==> config.mk <==
export PLATFORM = asap7
export DESIGN_NAME = uart_receiver
export DESIGN_NICKNAME = d
export VERILOG_FILES = /design/src/rtl/uart_receiver.sv
export SDC_FILE = /design/constraint.sdc
export NUM_CORES = 1
export LEC_CHECK = 0
export ABC_AREA = 1
export BUFFER_PORTS_ARGS = -buffer_cell BUFx4_ASAP7_75t_R
export CORE_ASPECT_RATIO = 1.2
export CORE_UTILIZATION = 40
export CORNER = BC
export DETAILED_ROUTE_END_ITERATION = 10
export PLACE_DENSITY_LB_ADDON = 0.05
export SYNTH_ARGS = -nofsm -noshare
export SYNTH_HDL_FRONTEND = slang
export SYNTH_SLANG_ARGS = --single-unit
export TNS_END_PERCENT = 1
==> constraint.sdc <==
# times in ps, capacitances in fF
create_clock -name clk -period 330 [get_ports clk]
set_input_delay 66 -clock clk [delete_from_list [all_inputs] [get_ports clk]]
set_output_delay 66 -clock clk [all_outputs]
set_load 0.5 [all_outputs]
==> src/rtl/uart_receiver.sv <==
// 8N1 (or 8E1 with UART_RX_PARITY_EN defined) oversampling serial receiver.
// Synchronizes rx, aligns sampling to the start edge, strobes valid/frame_err/parity_err.
module uart_receiver #(
  parameter int CLK_HZ     = 50_000_000,
  parameter int BAUD       = 115200,
  parameter int OVERSAMPLE = 16
) (
  input  logic       clk,
  input  logic       rst,
  input  logic       rx,
  output logic [7:0] data,
  output logic       valid,
  output logic       frame_err,
  output logic       parity_err,
  output logic       busy
);

  localparam int DIV_RAW = CLK_HZ / (BAUD * OVERSAMPLE);
  localparam int DIV     = (DIV_RAW < 1) ? 1 : DIV_RAW;
  localparam int DIV_W   = (DIV > 1) ? $clog2(DIV) : 1;
  localparam int OS_W    = $clog2(OVERSAMPLE);

`ifdef UART_RX_PARITY_EN
  localparam bit PAR_EN = 1'b1;
`else
  localparam bit PAR_EN = 1'b0;
`endif

  typedef enum logic [2:0] {
    S_IDLE   = 3'd0,
    S_START  = 3'd1,
    S_DATA   = 3'd2,
    S_PARITY = 3'd3,
    S_STOP   = 3'd4,
    S_BREAK  = 3'd5
  } state_t;

  state_t            state_q, state_d;
  logic              rx_q1, rx_s;
  logic [1:0]        fill_q;
  logic              armed_q;
  logic [DIV_W-1:0]  div_cnt;
  logic [OS_W-1:0]   samp_cnt;
  logic [2:0]        bit_cnt;
  logic [7:0]        shift_q;
  logic [7:0]        data_q;
  logic              valid_q, frame_q;
  logic              par_bad_q;

  logic tick, mid_tick, full_tick, run;
  logic samp_clr, shift_en, par_sample, load_data;
  logic valid_d, frame_d, par_err_d;

  assign tick      = (div_cnt == DIV_W'(DIV - 1));
  assign mid_tick  = tick && (samp_cnt == OS_W'(OVERSAMPLE / 2 - 1));
  assign full_tick = tick && (samp_cnt == OS_W'(OVERSAMPLE - 1));
  // Counters only run inside a frame, so leaving IDLE always starts them from zero.
  assign run = (state_q == S_START) || (state_q == S_DATA) ||
               (state_q == S_PARITY) || (state_q == S_STOP);

  always_ff @(posedge clk) begin
    if (rst) begin
      rx_q1   <= 1'b1;
      rx_s    <= 1'b1;
      fill_q  <= 2'b00;
      armed_q <= 1'b0;
    end else begin
      rx_q1   <= rx;
      rx_s    <= rx_q1;
      fill_q  <= {fill_q[0], 1'b1};
      // A line still low from a frame cut off by reset must go high before we listen.
      armed_q <= armed_q | (fill_q[1] & rx_s);
    end
  end

  always_ff @(posedge clk) begin
    if (rst) begin
      state_q <= S_IDLE;
    end else begin
      state_q <= state_d;
    end
  end

  always_comb begin
    state_d    = state_q;
    samp_clr   = 1'b0;
    shift_en   = 1'b0;
    par_sample = 1'b0;
    load_data  = 1'b0;
    valid_d    = 1'b0;
    frame_d    = 1'b0;
    par_err_d  = 1'b0;
    case (state_q)
      S_IDLE: begin
        if (armed_q && !rx_s) state_d = S_START;
      end
      S_START: begin
        if (mid_tick) begin
          samp_clr = 1'b1;
          state_d  = rx_s ? S_IDLE : S_DATA;
        end
      end
      S_DATA: begin
        if (full_tick) begin
          shift_en = 1'b1;
          if (bit_cnt == 3'd7) state_d = PAR_EN ? S_PARITY : S_STOP;
        end
      end
      S_PARITY: begin
        if (full_tick) begin
          par_sample = 1'b1;
          state_d    = S_STOP;
        end
      end
      S_STOP: begin
        if (full_tick) begin
          load_data = 1'b1;
          par_err_d = par_bad_q;
          if (rx_s) begin
            valid_d = !par_bad_q;
            state_d = S_IDLE;
          end else begin
            frame_d = 1'b1;
            state_d = S_BREAK;
          end
        end
      end
      S_BREAK: begin
        if (rx_s) state_d = S_IDLE;
      end
      default: state_d = S_IDLE;
    endcase
  end

  always_ff @(posedge clk) begin
    if (rst) begin
      div_cnt  <= '0;
      samp_cnt <= '0;
      bit_cnt  <= 3'd0;
    end else if (!run) begin
      div_cnt  <= '0;
      samp_cnt <= '0;
      bit_cnt  <= 3'd0;
    end else begin
      div_cnt <= tick ? '0 : div_cnt + DIV_W'(1);
      if (samp_clr) begin
        samp_cnt <= '0;
      end else if (tick) begin
        samp_cnt <= (samp_cnt == OS_W'(OVERSAMPLE - 1)) ? '0 : samp_cnt + OS_W'(1);
      end
      if (shift_en) bit_cnt <= bit_cnt + 3'd1;
    end
  end

  always_ff @(posedge clk) begin
    if (rst) begin
      shift_q   <= 8'h00;
      data_q    <= 8'h00;
      valid_q   <= 1'b0;
      frame_q   <= 1'b0;
      par_bad_q <= 1'b0;
    end else begin
      valid_q <= valid_d;
      frame_q <= frame_d;
      if (shift_en) shift_q <= {rx_s, shift_q[7:1]};
      if (load_data) data_q <= shift_q;
      if (state_q == S_IDLE) begin
        par_bad_q <= 1'b0;
      end else if (par_sample) begin
        // Even parity: the parity bit makes the total count of ones even.
        par_bad_q <= ((^shift_q) != rx_s);
      end
    end
  end

`ifdef UART_RX_PARITY_EN
  logic par_err_q;
  always_ff @(posedge clk) begin
    if (rst) par_err_q <= 1'b0;
    else     par_err_q <= par_err_d;
  end
  assign parity_err = par_err_q;
`else
  assign parity_err = 1'b0;
`endif

  assign data      = data_q;
  assign valid     = valid_q;
  assign frame_err = frame_q;
  assign busy      = (state_q != S_IDLE);

endmodule

# Word-level counts from Yosys, hierarchy flattened
# Cells that the tools add are included.
[word_totals]
reg_bits = 39
in_bits = 3
output_inout_bits = 12
word_cells = 77
[classes]
add_sub_neg = 3
eq_ne = 17
muxes = 19
n_bitwise = 6
reduce_logical = 18
[op_table]
columns = ["operator", "count"]
rows = [
  ["$mux 3", 8],
  ["$pmux 3 s6", 1],
  ["$ne 2x2->1 const B", 6],
  ["$eq 3x3->1 const B", 3],
  ["$reduce_or 3->1", 3],
  ["$mux 1", 8],
  ["$reduce_xor 8->1", 1],
  ["$reduce_and 7->1", 1],
  ["$eq 3x2->1 const B", 2],
  ["$add 5x1->5 const B", 1],
  ["$eq 5x5->1 const B", 1],
  ["$add 4x1->4 const B", 1],
  ["$eq 4x3->1 const B", 1],
  ["$eq 4x4->1 const B", 1],
  ["$mux 4", 1],
  ["$not 1->1", 4],
  ["$reduce_or 2->1", 2],
  ["$reduce_or 4->1", 1],
  ["$add 3x1->3 const B", 1],
  ["$eq 3x1->1 const B", 1],
  ["$logic_and 1x1->1", 3],
  ["$logic_not 3->1", 1],
  ["$logic_or 1x1->1", 3],
  ["$reduce_bool 3->1", 1],
  ["other kinds (6)", 7],
]

# Longest topological paths before layout
# Gate-level depths: netlist of run 1.
[depth]
depth_word = 6
mapped_depth = 9
depth_no_buf = 9

# Worst setup path after synthesis of run 1
# No wires, ideal clock.
[synth_path]
kind = "reg-to-reg"
startpoint = "register div_cnt[0]"
endpoint = "register data_q[5] (netlist: data[5])"
setup_time_ps = 15.1
arrival_time_ps = 192.4
t_required_ps = 314.9
setup_slack_ps = 122.5
path_stages_with_launch = 9
path_buffers = 1
synth_period_minus_slack_ps = 207.5
path_cell_list = "DFFHQNx1 -> INVx4 -> NOR3x2 -> NAND2x2 -> NOR2x2 -> NAND2x2 -> BUFx6f -> AND2x4 -> OA21x2"
[synth_via]
elab_chain_cells = 4
[synth_rtl]
columns = ["element", "line_no", "text"]
rows = [
  ["start, declared", "42", "logic [DIV_W-1:0] div_cnt;"],
  ["start signal, assigned", "145", "div_cnt <= tick ? '0 : div_cnt + DIV_W'(1);"],
  ["$eq 5x5->1", "54", "assign tick = (div_cnt == DIV_W'(DIV - 1));"],
  ["$logic_and 1x1->1", "56", "assign full_tick = tick && (samp_cnt == OS_W'(OVERSAMPLE - 1));"],
  ["$mux 1", "116", "if (full_tick) begin"],
  ["$mux 1", "93", "case (state_q)"],
  ["end signal, assigned", "166", "if (load_data) data_q <= shift_q;"],
  ["end, declared", "46", "logic [7:0] data_q;"],
]
# No other way between the ends.
# A chain may end at the register's enable or synchronous reset.

# Worst setup path after layout of run 1
[layout_path]
startpoint = "register state_q[2]"
endpoint = "output port busy"
[layout_via]
elab_chain_cells = 1
[layout_rtl]
columns = ["element", "line_no", "text"]
rows = [
  ["start, declared", "38", "state_t state_q, state_d;"],
  ["start signal, assigned", "80", "state_q <= state_d;"],
  ["$reduce_bool 3->1", "190", "assign busy = (state_q != S_IDLE);"],
  ["end, declared", "15", "output logic busy"],
]
# No other way between the ends.

==> summary by stage, run 1 <==
Timing
The count of endpoints failing setup in the final report is 0. The final number of max-transition violations was 0. The worst slew margin relative to its limit is 75.0%. Setup repair after global routing left no endpoint under its margin.

The worst path uses 68.3% of the clock period. Once routing completed, OpenROAD measured the worst setup slack at 105 ps. The minimum period implied by the final worst setup slack is 225 ps. The clock arrives with 4.10 ps of skew. The setup TNS after final layout is 0 ps. The final-report hold violation count was 0. The highest achievable clock rate is 4.44 GHz. For the pin with the worst max-slew slack, the measured transition is 80.1 ps.

Global route
The first global-routing pass estimated 794 um of wire. The remaining global-route overflow is 0. The via count of the first global-routing pass is 1824. The largest net degree at the start of global routing is 21. Across every metal layer, demand over resource in global routing totals 5.21%.

Routing
The iteration-0 DRC count of the detailed router is 27. In the routed design, unresolved DRC markers number 0. The first detailed-routing pass took 2 iterations. The detail route stage leaves a number of antenna-violating nets equal to 0. After detailed routing, the wire length on M2 is 197 um. After detailed routing, the number of vias per cell comes to 5.31. The total wire length after detailed routing is 471 um.

The detailed-route wire length per cell is 1.40 um. The routed length on M3 is 244 um. For this block, the via count after detailed routing is 1785. The amount of wire on M4 after detailed routing is 17 um.

Worst setup path
The kind of start point of the critical path is a flop. By startpoint and endpoint, the worst setup path is classified as flop to output pin. The sort of element at the end of the critical path is an output pin.

The data required time at the worst endpoint is 264 ps. The peak fanout along the critical path is 9. The endpoint arrival time on the critical path is 159 ps.

Clock tree
The H-tree was split into 2 levels. After clock tree synthesis, the clock-pin slew on the worst setup and hold paths is 29 ps. The root buffer cell is BUFx2. The number of clock buffers added by TritonCTS is 5. The sink count of the clock tree is 39.

The maximum buffer depth of the clock tree is 2. The clock reaches the later pin of the worst-skew pair after 40 ps. The count of hold buffers inserted by post-cts repair is 0. The number of post-CTS setup repair buffers is 0.

The CTS tree is built. The post-cts repair resize count is 0.

Min path
The class of the tightest hold or removal check is flop to flop.

Die
The floorplan has 36 rows. The floorplan core area is 79.3 sq um. The horizontal die dimension is 10.2 um. The area of the die is 121 sq um. The initial utilization of the core area, before any placement, comes to 40.8%. The die span in y is 11.8 um. Pin placement for this block handled 15 I/O pins.

Layout
The final-layout fill cell count is 408. The ratio of cells with drive above 1 in the final layout is 32.2%. The most frequent standard cell in the layout excluding fill and tap cells is DFFHQNx1. The net count of the finished layout is 266.

The layout-stage area growth over the synthesis result is 11.0%. The number of antenna diodes in the final layout is 0. The library cells used most frequently in the layout, excluding fill and tap cells, are DFFHQNx1 (39), NOR2x1 (38), INVx1 (31), NAND2x1 (20), OA21x2 (20).

The core occupancy in the finished layout is 45.3%. The number of standard cells in the layout, taps in and fillers out is 336.

Power
The switching share of power is 25.1%. In this run the power spent charging and discharging nets is 0.0000902 W. Of the total power, the clock network draws 38.6%. Sequential cells burn 51.4% of the power. The internal power of the cells totals 0.000270 W. The reported leakage power is 22.0 nW. The largest voltage drop on the vdd net is 2.30 mV. In this run the power density over the cells is 10000 nW/um^2. The combinational power share is 10.0%.

Synthesis
The synthesized net count is 256. The number of storage elements in the synthesis netlist is 39. The cell count after synthesis came out at 253.

Sequential elements use 35.2% of the synthesized area. For this run, the number of Yosys warnings is 1. The unique cell type count in the Yosys netlist is 28.

The area of the mapped netlist is 32.3 sq um. The average cell area after synthesis is 0.128 sq um.

Run status
The flow ran to the end, and the final reports show no timing, DRC or antenna violations.

Flow run
The tool flagged a number of max-cap violations equal to 0.

Place
The pre-CTS setup slack is 104 ps. The total placed cells including tap cells is 328. Input and output buffers added on the ports amount to 13. The placer congestion estimate is 0.530. The placed wire-length estimate after detailed placement is 358 um.
==> metrics by stage <==
stage	power, W	hold WS [ps]	cell area (sq um)
finish	0.000360	31.3	35.9
global route	0.000370	33.8	35.9
CTS	0.000364	31.8	35.9
detailed placement	0.000229	30.6	34.8
global placement	0.000229	30.5	34.8
floorplan	0.000224	30.4	32.3
==> flip-flops by register name, indices dropped and copies added, names as in the netlist, 2 cells and up <==
register,cells
div_cnt,5
fill_q,2
data,8
samp_cnt,4
state_q,3
bit_cnt,3
shift_q,8
==> synth_stat cells <==
cell type / number / share of area (%)
OR2x2: 1 / 0.27
NOR2x2: 3 / 1.4
INVx2: 3 / 0.54
NAND3x2: 1 / 0.90
AOI21x1: 14 / 5.1
NOR3x2: 1 / 0.90
AND2x4: 2 / 0.90
XOR2x2: 8 / 4.0
BUFx4f: 1 / 0.36
NAND2x1: 20 / 5.4
NOR3x1: 5 / 2.5
AO21x1: 8 / 2.2
INVx1: 31 / 4.2
DFFHQNx1: 39 / 35
OAI21x1: 9 / 3.2
OA21x2: 20 / 6.3
NAND3x1: 5 / 2.5
BUFx6f: 2 / 0.90
AND2x2: 13 / 3.5
BUFx2: 8 / 1.8
INVx4: 1 / 0.27
AO31x2: 1 / 0.72
NOR2x1: 38 / 10
AND3x1: 8 / 2.2
XNOR2x2: 3 / 1.5
TIELOx1: 1 / 0.14
OR3x1: 1 / 0.27
NAND2x2: 6 / 2.7
==> worst max-delay path: stages, from the launching register on <==
cell	delay, ps
DFFHQNx1	71
NAND3x2	26
BUFx4	23
==> layer usage <==
| metal | global-route usage [%] | share of wire (%) | vias to the layer above |
|---|---|---|---|
| M7 | 0 | 0 | - |
| M6 | 0 | 0 | 0 |
| M5 | 1.62 | 2.3 | 0 |
| M4 | 1.97 | 3.6 | 12 |
| M3 | 11.3 | 52 | 32 |
| M2 | 10.4 | 42 | 939 |
| M1 | - | - | 802 |
==> worst paths after layout <==
kind                   start       to  slack (ps)  depth (start not counted)
setup / recovery  state_q[2]     busy         105                          2
hold / removal         rx_q1     rx_s          31                          1
setup reg to reg  div_cnt[0]  data[7]         108                          7
hold reg to reg        rx_q1     rx_s          31                          1
==> cell type report <==
cell class / count / area (sq um) / share of cell area (%)
Multi-Input combinational cell: 167 / 18.3 / 51.0
Sequential cell: 39 / 11.4 / 31.7
Tap cell: 72 / 2.10 / 5.85
Inverter: 35 / 1.62 / 4.51
Timing Repair Buffer: 14 / 1.41 / 3.94
Clock buffer: 8 / 1.04 / 2.89
Tie cell: 1 / 0.0437 / 0.122
==> logic make-up (layout without fill, tap and decap cells) <==
logic type                count (synthesis)  in the layout  synth area share, %
other                                     1              1                0.135
AOI/OAI and AO/OA                        52             52                 17.5
buffers and inverters                    46             57                 8.07
DFF                                      39             39                 35.2
xor gates and xnor gates                 11             11                 5.46
and+or+nand+nor                         104            104                 33.6
==> power groups by stage <==
stage          combinational, W  clock (W)  sequential, W
2_1_floorplan         0.0000324          0       0.000191
3_5_place_dp          0.0000365          0       0.000192
4_1_cts               0.0000366   0.000142       0.000185
6_report              0.0000361   0.000139       0.000185
5_1_grt               0.0000381   0.000147       0.000185
3_3_place_gp          0.0000367          0       0.000192
No activity file was read; power rests on OpenSTA's default activity.
==> run 2: changes to the inputs <==
==> constraint.sdc (replaced) <==
# times in ps, capacitances in fF
create_clock -name clk -period 185 [get_ports clk]
set_input_delay 37 -clock clk [delete_from_list [all_inputs] [get_ports clk]]
set_output_delay 37 -clock clk [all_outputs]
set_load 0.5 [all_outputs]
==> run 2 against run 1 <==
Against the previous run: hold slack lost 16 ps; global-route usage grew 0.45 points; combinational power grew 130%; highest routed layer unchanged.
==> summary by stage, run 2 (same netlist as run 1, synthesis figures left out) <==
Routing
The detailed-route wire length per cell is 1.38 um (-1.7%). The total wire length after detailed routing is 499 um (+5.9%). The total via count after detailed routing is 1929 (+8.1%).

The M2 wire length is 211 um (+7.1%). The antenna violation net count after detailed routing came to 0 (unchanged). The amount of wire on M4 after detailed routing is 20 um (+18%). The routed length on M3 is 255 um (+4.5%). The mean number of vias per cell is 5.33 (+0.31%). The iteration-0 DRC count of the detailed router is 20 (-26%).

The DRC violation count after routing was 0 (unchanged). The number of iterations in the first detailed-routing pass is 3 (+1).

Timing
The worst slew margin relative to its limit is 81.5% (+6.5 points). The count of endpoints failing setup in the final report was 0 (unchanged). The worst clock skew is 3.24 ps (-0.858 ps). The final number of max-transition violations is 0 (unchanged). The setup TNS after final layout came to 0 ps (unchanged).

Setup repair after global routing could not meet its margin everywhere. The slew of the pin with the lowest slew margin is 59.3 ps (-20.8 ps). The final-report hold violation count came to 0 (unchanged).

The final critical path takes up 96.1% of the cycle. Derived from the worst setup path, the maximum achievable clock frequency is 5.62 GHz. The worst setup margin was 7.21 ps (-97.4 ps). The minimum period implied by the final worst setup slack is 178 ps.

Place
The placed wire-length estimate after detailed placement was 388 um (+8.6%). The pre-CTS setup slack came to 0.337 ps (-103 ps). The total placed cells including tap cells is 352 (+7.3%).

The total of buffers placed on input and output ports is 13 (unchanged). The placer congestion estimate is 0.571 (+7.7%).

Layout
The number of standard cells in the layout, taps in and fillers out is 362 (+7.7%). The area used by multi-input combinational logic is 18.4 sq um (+0.48%). The post-layout net count is 292 (+9.8%). Leaving out fill and tap cells, the most frequent cell in the layout is NOR2x1.

In the layout the commonest cells are NOR2x1 (38), DFFHQNx1 (35), INVx1 (30), BUFx3 (24), OA21x2 (20). The layout-stage area growth over the synthesis result is 18.1%. The ratio of cells with drive above 1 in the final layout is 41.0% (+8.8 points). The final-layout fill cell count is 413 (+1.2%). The total area of sequential cells is 11.4 sq um (+0.51%). The core occupancy in the finished layout is 48.2% (+2.9 points). The antenna diode count is 0 (unchanged).

Flow run
The count of max-cap constraint violations was 0 (unchanged).

Clock tree
The CTS tree is built. Clock tree synthesis selected as its root buffer the cell BUFx2. The clock-pin slew reported for the worst setup and hold paths after clock tree synthesis is 27 ps (-2 ps). The sink count of the clock tree is 39 (unchanged). The count of hold buffers inserted by post-cts repair is 0 (unchanged). The number of buffers created by CTS was 5 (unchanged).

The clock latency at the later pin of the worst-skew pair is 39 ps (about the same). The maximum buffer depth of the clock tree is 2 (unchanged). The number of H-tree branching levels is 2 (unchanged).

Worst setup path
The kind of start point of the critical path is a flop. The worst-case reg-to-reg path depth came to 10 (+3). By startpoint and endpoint, the worst setup path is classified as flop to flop. The worst register-to-register path ends at state_q[0]. The endpoint arrival time on the critical path is 211 ps (+51 ps). The reg-to-reg setup timing slack is 7 ps (-101 ps). The worst setup path is captured at a flop.

In this run the critical register-to-register path is launched from state_q[1]. Tracing the worst setup path back leads to its startpoint at state_q[1]. The peak fanout along the critical path is 3 (-6). The data required time at the worst endpoint is 218 ps (-46 ps). The end point of the critical path is state_q[0].

Die
The area of the die is 121 sq um (unchanged). The die span in y is 11.8 um (unchanged). The floorplan core area was 79.3 sq um (unchanged). The horizontal die dimension is 10.2 um (unchanged). The number of top-level pins is 15 (unchanged). The initial core utilization came to 40.8% (unchanged). The number of cell rows is 36 (unchanged).

Power
The reported leakage power came to 25.9 nW (+18%). The largest voltage drop on the vdd net came to 4.38 mV (+90%). The power density over cell area is 15700 nW/um^2 (+57%).

Global route
The overall track demand over capacity in global routing was 5.66% (+0.45 points). The largest net degree at the start of global routing is 21 (unchanged). The wire length of the first global-routing pass came to 856 um (+7.8%). The remaining global-route overflow is 0 (unchanged). The via count of the first global-routing pass was 1953 (+7.1%).

Run status
The run finished with clean final reports.

Min path
The path class of the tightest hold or removal check is input port to flop.
-- run 2: changes by cell type in the layout (fill, tap and decap cells not counted), sizes merged --
| cell | change |
|---|---|
| BUF | +26 |
-- run 2: stage by stage --
step	total power, W	hold slack, ps	instance area [sq um]
final	0.000601	14.8	38.2
after global routing	0.000620	11.5	38.2
after CTS	0.000604	13.6	38.1
after detailed placement	0.000417	30.8	37.0
after global placement	0.000417	30.4	37.0
after floorplan	0.000399	30.4	32.3
-- run 2: final cells by class --
type,count,share of cell area [%]
Tap cell,72,5.50
Inverter,35,4.28
Tie cell,1,0.115
Multi-Input combinational cell,167,48.2
Clock buffer,8,1.95
Sequential cell,39,29.9
Timing Repair Buffer,40,10.0
-- run 2: worst min-delay path by stage --
| stage | end | depth (start not counted) | slack [ps] | from |
|---|---|---|---|---|
| global route | rx_q1 | 2 | 11 | rx |
| global placement | rx_s | 1 | 30 | rx_q1 |
| finish | rx_q1 | 2 | 15 | rx |
| floorplan | rx_s | 1 | 30 | rx_q1 |
| detailed placement | rx_s | 1 | 31 | rx_q1 |
| CTS | rx_q1 | 2 | 14 | rx |
-- run 2: worst max-delay path: stages, from the launching register on --
cell	delay, ps
DFFHQNx1	41
BUFx3	18
INVx2	9
BUFx3	15
NOR2x1	9
NAND2x1	13
OAI21x1	10
NOR2x1	14
NAND3x1	14
AND2x2	20
NOR2x1	8
-- run 2: power breakdown --
group | switching [W] | internal, W | leakage, nW | total (W)
Clock | 0.000105 | 0.0000867 | 0.533 | 0.000192
Sequential | 0.00000407 | 0.000322 | 6.53 | 0.000326
Combinational | 0.0000470 | 0.0000355 | 18.8 | 0.0000825
Total | 0.000156 | 0.000445 | 25.9 | 0.000601
-- run 2: repair_timing --
item | CTS | global route
setup buffers | 3 | 0
setup endpoints to repair | 1 | 10
pin swaps | 0 | 3
gates resized for setup | 4 | 5
cloned | 0 | 0
-- run 2: metal layers --
layer / vias to the layer above / share of wire (%) / GRT usage (%)
M1: 854 / - / -
M2: 1019 / 42 / 12.4
M3: 43 / 51 / 11.7
M4: 13 / 4.0 / 1.66
M5: 0 / 2.4 / 1.76
M6: 0 / 0 / 0
M7: - / 0 / 0
==> run 3: changes to the inputs <==
==> constraint.sdc (replaced) <==
# times in ps, capacitances in fF
create_clock -name clk -period 150 [get_ports clk]
set_input_delay 22.5 -clock clk [delete_from_list [all_inputs] [get_ports clk]]
set_output_delay 22.5 -clock clk [all_outputs]
set_load 0.5 [all_outputs]
==> run 3 against run 2 <==
Against the previous run: the run now ends with setup timing unresolved; critical path depth is 2 lower; sequential share of layout area shrank 2.9 points; wire length up 1.4%; flip-flop and latch count is the same; highest routed layer unchanged.
==> summary by stage, run 3 (same netlist as run 1, synthesis figures left out) <==
Run status
The flow ran to the end, but the final reports show violations. The checks that failed: setup timing.

Min path
The source of the worst hold timing path is rst. The worst hold path belongs to the class input port to flop.

Worst setup path
The origin of the critical flop-to-flop path is div_cnt[0]. The critical path startpoint is div_cnt[0]. STA classifies the critical path startpoint as a flop.

The worst stage delay on the critical path is 51 ps (+9 ps). The critical path in this run is classified as flop to flop. The master of the slowest instance on the critical path is DFFHQNx2. The most common cell type on the critical path is NAND2x2. STA classifies the critical path endpoint as a flop. The peak fanout along the critical path came to 8 (+5). The data required time at the worst endpoint is 182 ps (-36 ps). The endpoint arrival time on the critical path is 200 ps (-11 ps).

Traced cell by cell, the critical path runs through INVx4, NOR3x2, NAND2x2, NOR2x2, NAND2x2, BUFx6f, AND2x2, OA21x2.

Routing
The detailed-route wire length per cell is 1.26 um (-8.7%). The total wire length after detailed routing is 506 um (+1.4%). The DRC violation count after routing is 0 (unchanged).

The number of iterations in the first detailed-routing pass was 2 (-1). The total via count after detailed routing is 2048 (+6.2%). The iteration-0 DRC count of the detailed router is 15 (-25%).

The mean number of vias per cell came to 5.09 (-4.4%). The antenna violation net count after detailed routing is 0 (unchanged).

Clock tree
Clock tree synthesis selected as its root buffer the cell BUFx2. The number of H-tree branching levels came to 2 (unchanged). The number of buffers created by CTS is 5 (unchanged). The maximum buffer depth of the clock tree was 2 (unchanged). The clock latency at the later pin of the worst-skew pair was 39 ps (about the same). The clock-pin slew reported for the worst setup and hold paths after clock tree synthesis is 26 ps (about the same). The CTS tree is built. The sink count of the clock tree is 39 (unchanged).

Die
The number of top-level pins came to 15 (unchanged). The area of the die was 121 sq um (unchanged). The horizontal die dimension is 10.2 um (unchanged). The floorplan core area is 79.3 sq um (unchanged). The initial core utilization is 40.8% (unchanged). The die span in y is 11.8 um (unchanged).

The number of cell rows came to 36 (unchanged).

Layout
The layout-stage area growth over the synthesis result is 30.4%. The ratio of cells with drive above 1 in the final layout was 48.2% (+7.1 points). The antenna diode count came to 0 (unchanged).

The final-layout fill cell count came to 420 (+1.7%). The library cell used most frequently in the layout, excluding fill and tap cells, is BUFx3. The top cell types in the final layout, fill and taps aside, are BUFx3 (57), NOR2x1 (38), DFFHQNx1 (37), INVx1 (27). The post-layout net count is 332 (+14%).

Global route
The via count of the first global-routing pass is 2039 (+4.4%). The wire length of the first global-routing pass is 873 um (+2.0%). The largest net degree at the start of global routing was 21 (unchanged). The overall track demand over capacity in global routing came to 5.75% (+0.092 points). The remaining global-route overflow was 0 (unchanged).

Timing
The count of endpoints failing setup in the final report came to 34 (+34). The worst slew margin relative to its limit is 87.0% (+5.5 points). The highest achievable clock rate was 5.96 GHz (+5.9%).

The minimum period implied by the final worst setup slack was 168 ps (-9.91 ps). The slew of the pin with the lowest slew margin is 41.7 ps (-17.5 ps). The final-report hold violation count is 0 (unchanged).

The worst clock skew is 3.65 ps (+0.413 ps). The worst setup margin is -17.9 ps (-25.1 ps). The worst hold margin is 10.8 ps (-4.00 ps). The final number of max-transition violations is 0 (unchanged).

The share of the clock period used by the worst path came to 112% (+16 points). Setup repair after global routing could not meet its margin everywhere.

Place
The total of buffers placed on input and output ports is 13 (unchanged). The placer congestion estimate is 0.551 (-3.6%). The pre-CTS setup slack was -22.8 ps (-23.1 ps). The placed wire-length estimate after detailed placement is 402 um (+3.5%).

Power
The reported leakage power is 32.0 nW (+24%). The largest voltage drop on the vdd net was 4.55 mV (+3.8%). The power density over cell area is 18300 nW/um^2 (+16%).

Flow run
The count of max-cap constraint violations was 0 (unchanged).
[run 3: changes by cell type in the layout (fill, tap and decap cells not counted), sizes merged]
cell / previous run / this run
BUF: 48 / 88
[run 3: final timing paths]
| check | to | depth (start not counted) | slack [ps] |
|---|---|---|---|
| max | data[0] | 8 | -18 |
| min | state_q[1] | 3 | 11 |
| max reg2reg | data[0] | 8 | -18 |
| min reg2reg | rx_s | 1 | 31 |
[run 3: routing by layer]
metal	vias up	routed length [um]	GRT usage, %	part of all wire (%)
M5	0	14	1.90	2.8
M3	48	256	11.8	51
M1	934	-	-	-
M4	15	21	1.63	4.2
M6	0	0	0	0
M7	-	0	0	0
M2	1051	212	12.6	42
[run 3: what timing repair did]
item	in CTS	in global routing
resized for setup	12	2
pin swaps	7	4
setup buffers	4	0
hold buffers	1	0
hold endpoints to repair	1	0
endpoints found under the setup margin	35	35
[run 3: critical path, delay by kind of cell (launching register included)]
kind            cells  cell delay, ps
simple gates        5              67
flops               1              51
buf+inv             2              25
compound gates      1              15
[run 3: layout make-up]
type,count,area [sq um],area share (%)
flip-flops and latches,39,11.4,27.0
inverters,35,1.68,3.98
tie cells,1,0.0437,0.104
repair buffers,80,7.74,18.4
well taps,72,2.10,4.98
clock buffers,8,0.744,1.76
multi-input cells,167,18.4,43.8
[run 3: where the power goes]
| group | internal [W] | switching, W | total, W |
|---|---|---|---|
| combinational | 0.0000670 | 0.0000639 | 0.000131 |
| sequential | 0.000398 | 0.00000530 | 0.000403 |
| clock | 0.000107 | 0.000129 | 0.000236 |
| total | 0.000571 | 0.000198 | 0.000769 |
[run 3: metrics by stage]
stage               setup TNS (ps)  instance area, sq um  total power [W]  util (%)  instances
detailed placement            -564                  40.5         0.000536      51.2        389
CTS                           -427                  42.1         0.000776      53.1        402
global route                  -647                  42.2         0.000793      53.2        402
finish                        -417                  42.2         0.000769      53.2        402
floorplan                    -1120                  32.3         0.000492         -        253
global placement              -556                  40.5         0.000537      51.2        389
